File: src/rtl/alu_pkg.sv
// rtl/alu_pkg.sv - shared width default, opcode constants and flag record for the alu slice
package alu_pkg;

  localparam int WIDTH_DEFAULT = 16;

  localparam logic OP_ADD = 1'b0;
  localparam logic OP_SUB = 1'b1;

  typedef struct packed {
    logic zero;
    logic neg;
    logic carry;
    logic ovf;
  } alu_flags_t;

  localparam alu_flags_t FLAGS_CLEAR = '{zero: 1'b0, neg: 1'b0, carry: 1'b0, ovf: 1'b0};

endpackage

File: src/rtl/alu_addsub.sv
// rtl/alu_addsub.sv - combinational add/subtract with carry (not-borrow) and signed overflow
module alu_addsub
  import alu_pkg::*;
#(
  parameter int WIDTH = WIDTH_DEFAULT
) (
  input  logic [WIDTH-1:0] a,
  input  logic [WIDTH-1:0] b,
  input  logic             sub,
  output logic [WIDTH-1:0] result,
  output logic             carry,
  output logic             ovf
);

  logic [WIDTH-1:0] b_eff;
  logic [WIDTH:0]   sum;
  logic             a_msb;
  logic             b_msb;
  logic             r_msb;

  // Subtract is A + ~B + 1, so the carry-out reads as NOT borrow.
  assign b_eff = (sub == OP_SUB) ? ~b : b;
  assign sum   = {1'b0, a} + {1'b0, b_eff} + {{WIDTH{1'b0}}, sub};

  assign result = sum[WIDTH-1:0];
  assign carry  = sum[WIDTH];

  assign a_msb = a[WIDTH-1];
  assign b_msb = b[WIDTH-1];
  assign r_msb = sum[WIDTH-1];

  always_comb begin
    ovf = 1'b0;
    if (sub == OP_SUB) begin
      ovf = (a_msb != b_msb) && (r_msb != a_msb);
    end else begin
      ovf = (a_msb == b_msb) && (r_msb != a_msb);
    end
  end

endmodule

File: src/rtl/alu.sv
// rtl/alu.sv - accumulator-style alu: operand register A, result register G and registered flags
module alu
  import alu_pkg::*;
#(
  parameter int WIDTH = WIDTH_DEFAULT
) (
  input  logic             clk,
  input  logic             rst,
  input  logic             ain,
  input  logic             gin,
  input  logic             sub,
  input  logic [WIDTH-1:0] buswires,
  output logic [WIDTH-1:0] aluout,
  output logic             zero,
  output logic             neg,
  output logic             carry,
  output logic             ovf
);

  logic [WIDTH-1:0] a_reg;
  logic [WIDTH-1:0] g_reg;
  alu_flags_t       flags_reg;

  logic [WIDTH-1:0] r_result;
  logic             r_carry;
  logic             r_ovf;

  alu_addsub #(.WIDTH(WIDTH)) u_addsub (
    .a      (a_reg),
    .b      (buswires),
    .sub    (sub),
    .result (r_result),
    .carry  (r_carry),
    .ovf    (r_ovf)
  );

  always_ff @(posedge clk) begin
    if (rst) begin
      a_reg <= '0;
    end else if (ain) begin
      a_reg <= buswires;
    end
  end

  // G samples the sum of the pre-edge A, so ain and gin together chain naturally.
  always_ff @(posedge clk) begin
    if (rst) begin
      g_reg     <= '0;
      flags_reg <= FLAGS_CLEAR;
    end else if (gin) begin
      g_reg           <= r_result;
      flags_reg.zero  <= (r_result == '0);
      flags_reg.neg   <= r_result[WIDTH-1];
      flags_reg.carry <= r_carry;
      flags_reg.ovf   <= r_ovf;
    end
  end

  assign aluout = g_reg;
  assign zero   = flags_reg.zero;
  assign neg    = flags_reg.neg;
  assign carry  = flags_reg.carry;
  assign ovf    = flags_reg.ovf;

endmodule

File: config.mk
export PLATFORM = ihp-sg13g2
export DESIGN_NAME = alu
export DESIGN_NICKNAME = d
export VERILOG_FILES = /design/src/rtl/alu_pkg.sv /design/src/rtl/alu_addsub.sv /design/src/rtl/alu.sv
export SDC_FILE = /design/constraint.sdc
export NUM_CORES = 1
export LEC_CHECK = 0
export BUFFER_PORTS_ARGS = -buffer_cell sg13g2_buf_1
export CORE_MARGIN = 25
export CORE_UTILIZATION = 40
export DETAILED_ROUTE_END_ITERATION = 16
export PLACE_DENSITY = 0.64
export RECOVER_POWER = 100
export SYNTH_ARGS = -nofsm -noshare
export SYNTH_HDL_FRONTEND = slang
export SYNTH_SLANG_ARGS = --single-unit
File: constraint.sdc
create_clock -name clk -period 1.7 [get_ports clk]
set_input_delay 0.255 -clock clk [delete_from_list [all_inputs] [get_ports clk]]
set_output_delay 0.255 -clock clk [all_outputs]
set_load 0.01 [all_outputs]
Word-level counts from Yosys, hierarchy flattened
Index checks and enable logic that the tools add are counted.
W data, S select, Z words.
{"block": "op_classes", "addsub": 2, "eq_ne": 3, "n_mux": 2, "bitwise": 1, "reduce_logical": 3}
{"op": "$add A16 B16 Y17", "n": 1}
{"op": "$add A17 B1 Y17", "n": 1}
{"op": "$logic_not A16 Y1", "n": 1}
{"op": "$mux W16", "n": 1}
{"op": "$not A16 Y16", "n": 1}
{"op": "$logic_and A1 B1 Y1", "n": 2}
{"op": "$ne A1 B1 Y1", "n": 2}
{"op": "$eq A1 B1 Y1", "n": 1}
{"op": "$mux W1", "n": 1}
{"block": "totals", "regBits": 36, "inputBits": 21, "out_inout_bits": 20}

Logic depth before layout (Yosys ltp)
{"block": "depth", "word_depth": 7, "ltp_mapped": 14}

By module
Synthesis repeated with hierarchy kept, for this count alone.
{"block": "unflattened", "hier_cells": 417, "area_unflattened_um2": 5413.8}
{"module": "alu", "n_inst": 1, "cells_per_inst": 159, "area_per_inst_um2": 2850.4}
{"module": "alu_addsub", "n_inst": 1, "cells_per_inst": 258, "area_per_inst_um2": 2563.3}

Least setup slack after synthesis
Ideal clock, no wire load.
{"block": "synth_timing", "kind": "input to register", "from": "input buswires[1]", "to": "register, netlist name zero", "setup_time_ns": 0.117, "arrival_ns": 1.724, "setup_slack_ns": -0.141, "stages": 13, "n_path_buf": 3, "path_cell_list": "buf_8 > mux2_1 > a221oi_1 > o21ai_1 > and3_1 > buf_4 > a221oi_1 > buf_2 > xnor2_1 > nor4_2 > and4_1 > and4_1 > a21o_1"}
{"block": "synth_between", "elab_chain_cells": 5}
{"item": "from (decl)", "line": "alu.sv:12", "text": "input logic [WIDTH-1:0] buswires,"}
{"item": "$not A16 Y16", "line": "alu_addsub.sv:22", "text": "assign b_eff = (sub == OP_SUB) ? ~b : b;"}
{"item": "$mux W16 (*)", "line": "alu_addsub.sv:22"}
{"item": "$add A16 B16 Y17 (*)", "line": "alu_addsub.sv:23", "text": "assign sum = {1'b0, a} + {1'b0, b_eff} + {{WIDTH{1'b0}}, sub};"}
{"item": "$add A17 B1 Y17 (*)", "line": "alu_addsub.sv:23"}
{"item": "$logic_not A16 Y1 (*)", "line": "alu.sv:52", "text": "flags_reg.zero <= (r_result == '0);"}
Mark *: on every way between the ends. The rest lies on a longest branch, timed or not.
A chain may end at the register's enable or synchronous reset.

Final worst setup path
{"block": "layout_timing", "from": "register a_reg[4]", "to": "register g_reg[15], in the netlist aluout[15]"}
{"block": "layout_between", "elab_chain_cells": 2}
{"item": "from (decl)", "line": "alu.sv:20", "text": "logic [WIDTH-1:0] a_reg;"}
{"item": "from (signal assigned)", "line": "alu.sv:41", "text": "a_reg <= buswires;"}
{"item": "$add A16 B16 Y17", "line": "alu_addsub.sv:23"}
{"item": "$add A17 B1 Y17", "line": "alu_addsub.sv:23"}
{"item": "to (signal assigned)", "line": "alu.sv:51", "text": "g_reg <= r_result;"}
{"item": "to (decl)", "line": "alu.sv:21", "text": "logic [WIDTH-1:0] g_reg;"}
No other way between the ends.

==> flow_summary.ini <==
[global_routing]
grt_pass1_vias = 4082
track_usage_pct = 6.38
grt-ovfl-total = 0
grt_max_degree = 9
antenna_found_initial = 0
grt_pass1_wl_mm = 24.0

[drt]
vias = 4039
wl_metal3_mm = 6.32
drtPass1Iterations = 4
detail_route.vias_per_cell = 5.51
dr.first_iter.drc_count = 246
route.detailed.drc = 0
wl_metal2_mm = 7.50
drt.antenna.violating_nets = 0
routed_wl_mm = 14.6
wire_per_inst_um = 19.9
dr_wl_metal4_um = 750

[floorplan]
start_util_pct = 41.6
nWellTaps = 0
fp-row-count = 33
die_w_um = 179
fp.dieArea_um2 = 32000
io-pin-count = 41
fp.dieH_um = 179
fp.coreArea_um2 = 16000

[run_status]
status = finished, violations left
violations = negative setup slack

[power_and_ir_drop]
total_power_w = 0.00239
p_leak_nw = 509
powerDensity_nw_per_um2 = 287
ir_drop_uv = 4450

[clock_network]
cts_sinks = 35
clockRootBuffer = buf_4
cts_tree = built
max-clock-path-buffers = 2
cts_buffers = 9
clk_pin_slew_worst_paths_ps = 40
clk_latency_ps = 230
cts_hold_buf = 0
htree_levels = 3

[sta]
finalCriticalPeriod_ps = 1860
timing_hold_violations_final = 0
rsz0062_at_grt = true
tightestPinTransition_ps = 226
tns_ps = -672
fanout_violations = 0
worst_slack_ps = -165
maxSlewViolCount = 0
fin_crit_sh_pct = 110
finalSetupViolations = 6
skew_ps = 7.76
timing.fmax_mhz = 536
timing.max_slew.rel_slack_pct = 91.0

[place]
placed_area_um2 = 7790
place_congestion = 0.535
numPortBuffers = 40
dpl.hpwl_mm = 11.6

[finish]
multi_input_area_um2 = 4380
num_antenna_cells = 0
fillCellCount = 980
drive_gt1_share_pct = 10.8
area_growth_pct = 25.4
ff_latch_area_um2 = 1720
nets = 751
final_area_um2 = 8330

[critical_path]
setup.worst_path.class = flip-flop to flip-flop
start_kind = flip-flop
worst-r2r-setup-slack_ps = -160
worstReg2RegStart = a_reg[4]
crit_path_max_fanout = 6
reg2reg_to = aluout[15]
crit_required_ps = 1800
worstPathArrival_ps = 1960
critPathLaunch = a_reg[4]
end_kind = flip-flop
endpoint = aluout[15]
r2r_cells = 12

[logic_synthesis]
synth_cells = 520
synth_area_um2 = 6650
ys_types = 39
synthFlopType = dfrbpq_1
synth_top_area_cell = dfrbpq_1
synth_seq_cells = 35
synth_area_per_cell_um2 = 12.8
netlist.area_leader.share_pct = 25.8
synth.area.top_cells = dfrbpq_1 (26%), a21oi_1 (8.7%), xnor2_1 (5.7%)
synth_warnings = 1
yosysMostFrequentCell = a21oi_1
synth_common_cells = a21oi_1 (64), nor2_1 (49), nand2_1 (47), dfrbpq_1 (35), nand2b_1 (30)
ys_seq_area_share_pct = 25.8

[hold_path]
min_path_type = input pin to flip-flop

[job]
cap_violations = 0
routing by layer:
| layer | vias up | share of wire (%) | global-route usage, % |
|---|---|---|---|
| Metal1 | 2169 | - | - |
| Metal2 | 1747 | 51 | 16.2 |
| Metal3 | 119 | 43 | 9.89 |
| Metal4 | 4 | 5.1 | 0.172 |
| Metal5 | - | 0.18 | 0 |
metrics by stage:
step	worst slack [ps]	hold WS (ps)	utilization, %	std cells
2_1_floorplan	-66.3	292	-	554
3_3_place_gp	-376	292	48.7	695
3_5_place_dp	-497	300	48.7	695
4_1_cts	-111	210	51.0	726
5_1_grt	-259	199	52.1	733
6_report	-165	230	52.1	733
cell type report:
type | count | area share (%)
inverters | 16 | 1.09
clock buffers | 9 | 1.57
multi-input cells | 413 | 52.5
flip-flops and latches | 35 | 20.6
repair buffers | 220 | 20.8
clock inverters | 5 | 0.327
tie cells | 35 | 3.05
cells by family after synthesis:
logic type	after synthesis	share of synthesized area [%]
flops	35	25.8
mux	12	3.30
simple gates	245	34.0
xor+xnor	45	9.83
buf+inv	71	10.8
compound gates	111	16.2
other cells	1	0.109
worst max-delay path, stage by stage, from the launching register on:
cell and delay (ps):
dfrbpq_2 220, xnor2_1 120, buf_1 90, or4_2 250, a21oi_2 60, a221oi_1 110, buf_8 120, or3_1 190
nand3_1 80, nand4_1 210, buf_2 140, nor3_2 100, nor3_2 40
layout by cell type, fill, tap and decap left out, types with 18 or more instances in the layout:
| cell type | n |
|---|---|
| buf_1 | 194 |
| a21oi_1 | 55 |
| nor2_1 | 48 |
| nand2_1 | 46 |
| tiehi | 35 |
| dfrbpq_1 | 32 |
| nand2b_1 | 30 |
| o21ai_1 | 27 |
| xnor2_1 | 26 |
| nand3_1 | 22 |
| inv_1 | 19 |
| xor2_1 | 19 |
| buf_2 | 18 |
worst min path at each step:
stage	start	endpoint	cells past startpoint
2_1_floorplan	a_reg[15]	a_reg[15]	2
3_3_place_gp	aluout[11]	aluout[11]	2
3_5_place_dp	aluout[11]	aluout[11]	2
4_1_cts	buswires[15]	a_reg[15]	3
5_1_grt	buswires[15]	a_reg[15]	3
6_report	buswires[15]	a_reg[15]	3
where the power goes:
| group | switching (W) | internal (W) |
|---|---|---|
| logic | 0.000404 | 0.000353 |
| registers | 0.0000252 | 0.00118 |
| clock network | 0.000221 | 0.000203 |
| total | 0.000651 | 0.00174 |
repair_timing:
item / 4_1_cts / 5_1_grt
gates resized for setup: 16 / 21
setup endpoints to repair: 11 / 14
setup buffers: 17 / 11
pin swaps: 20 / 27
(Power assumes the default switching activity.)
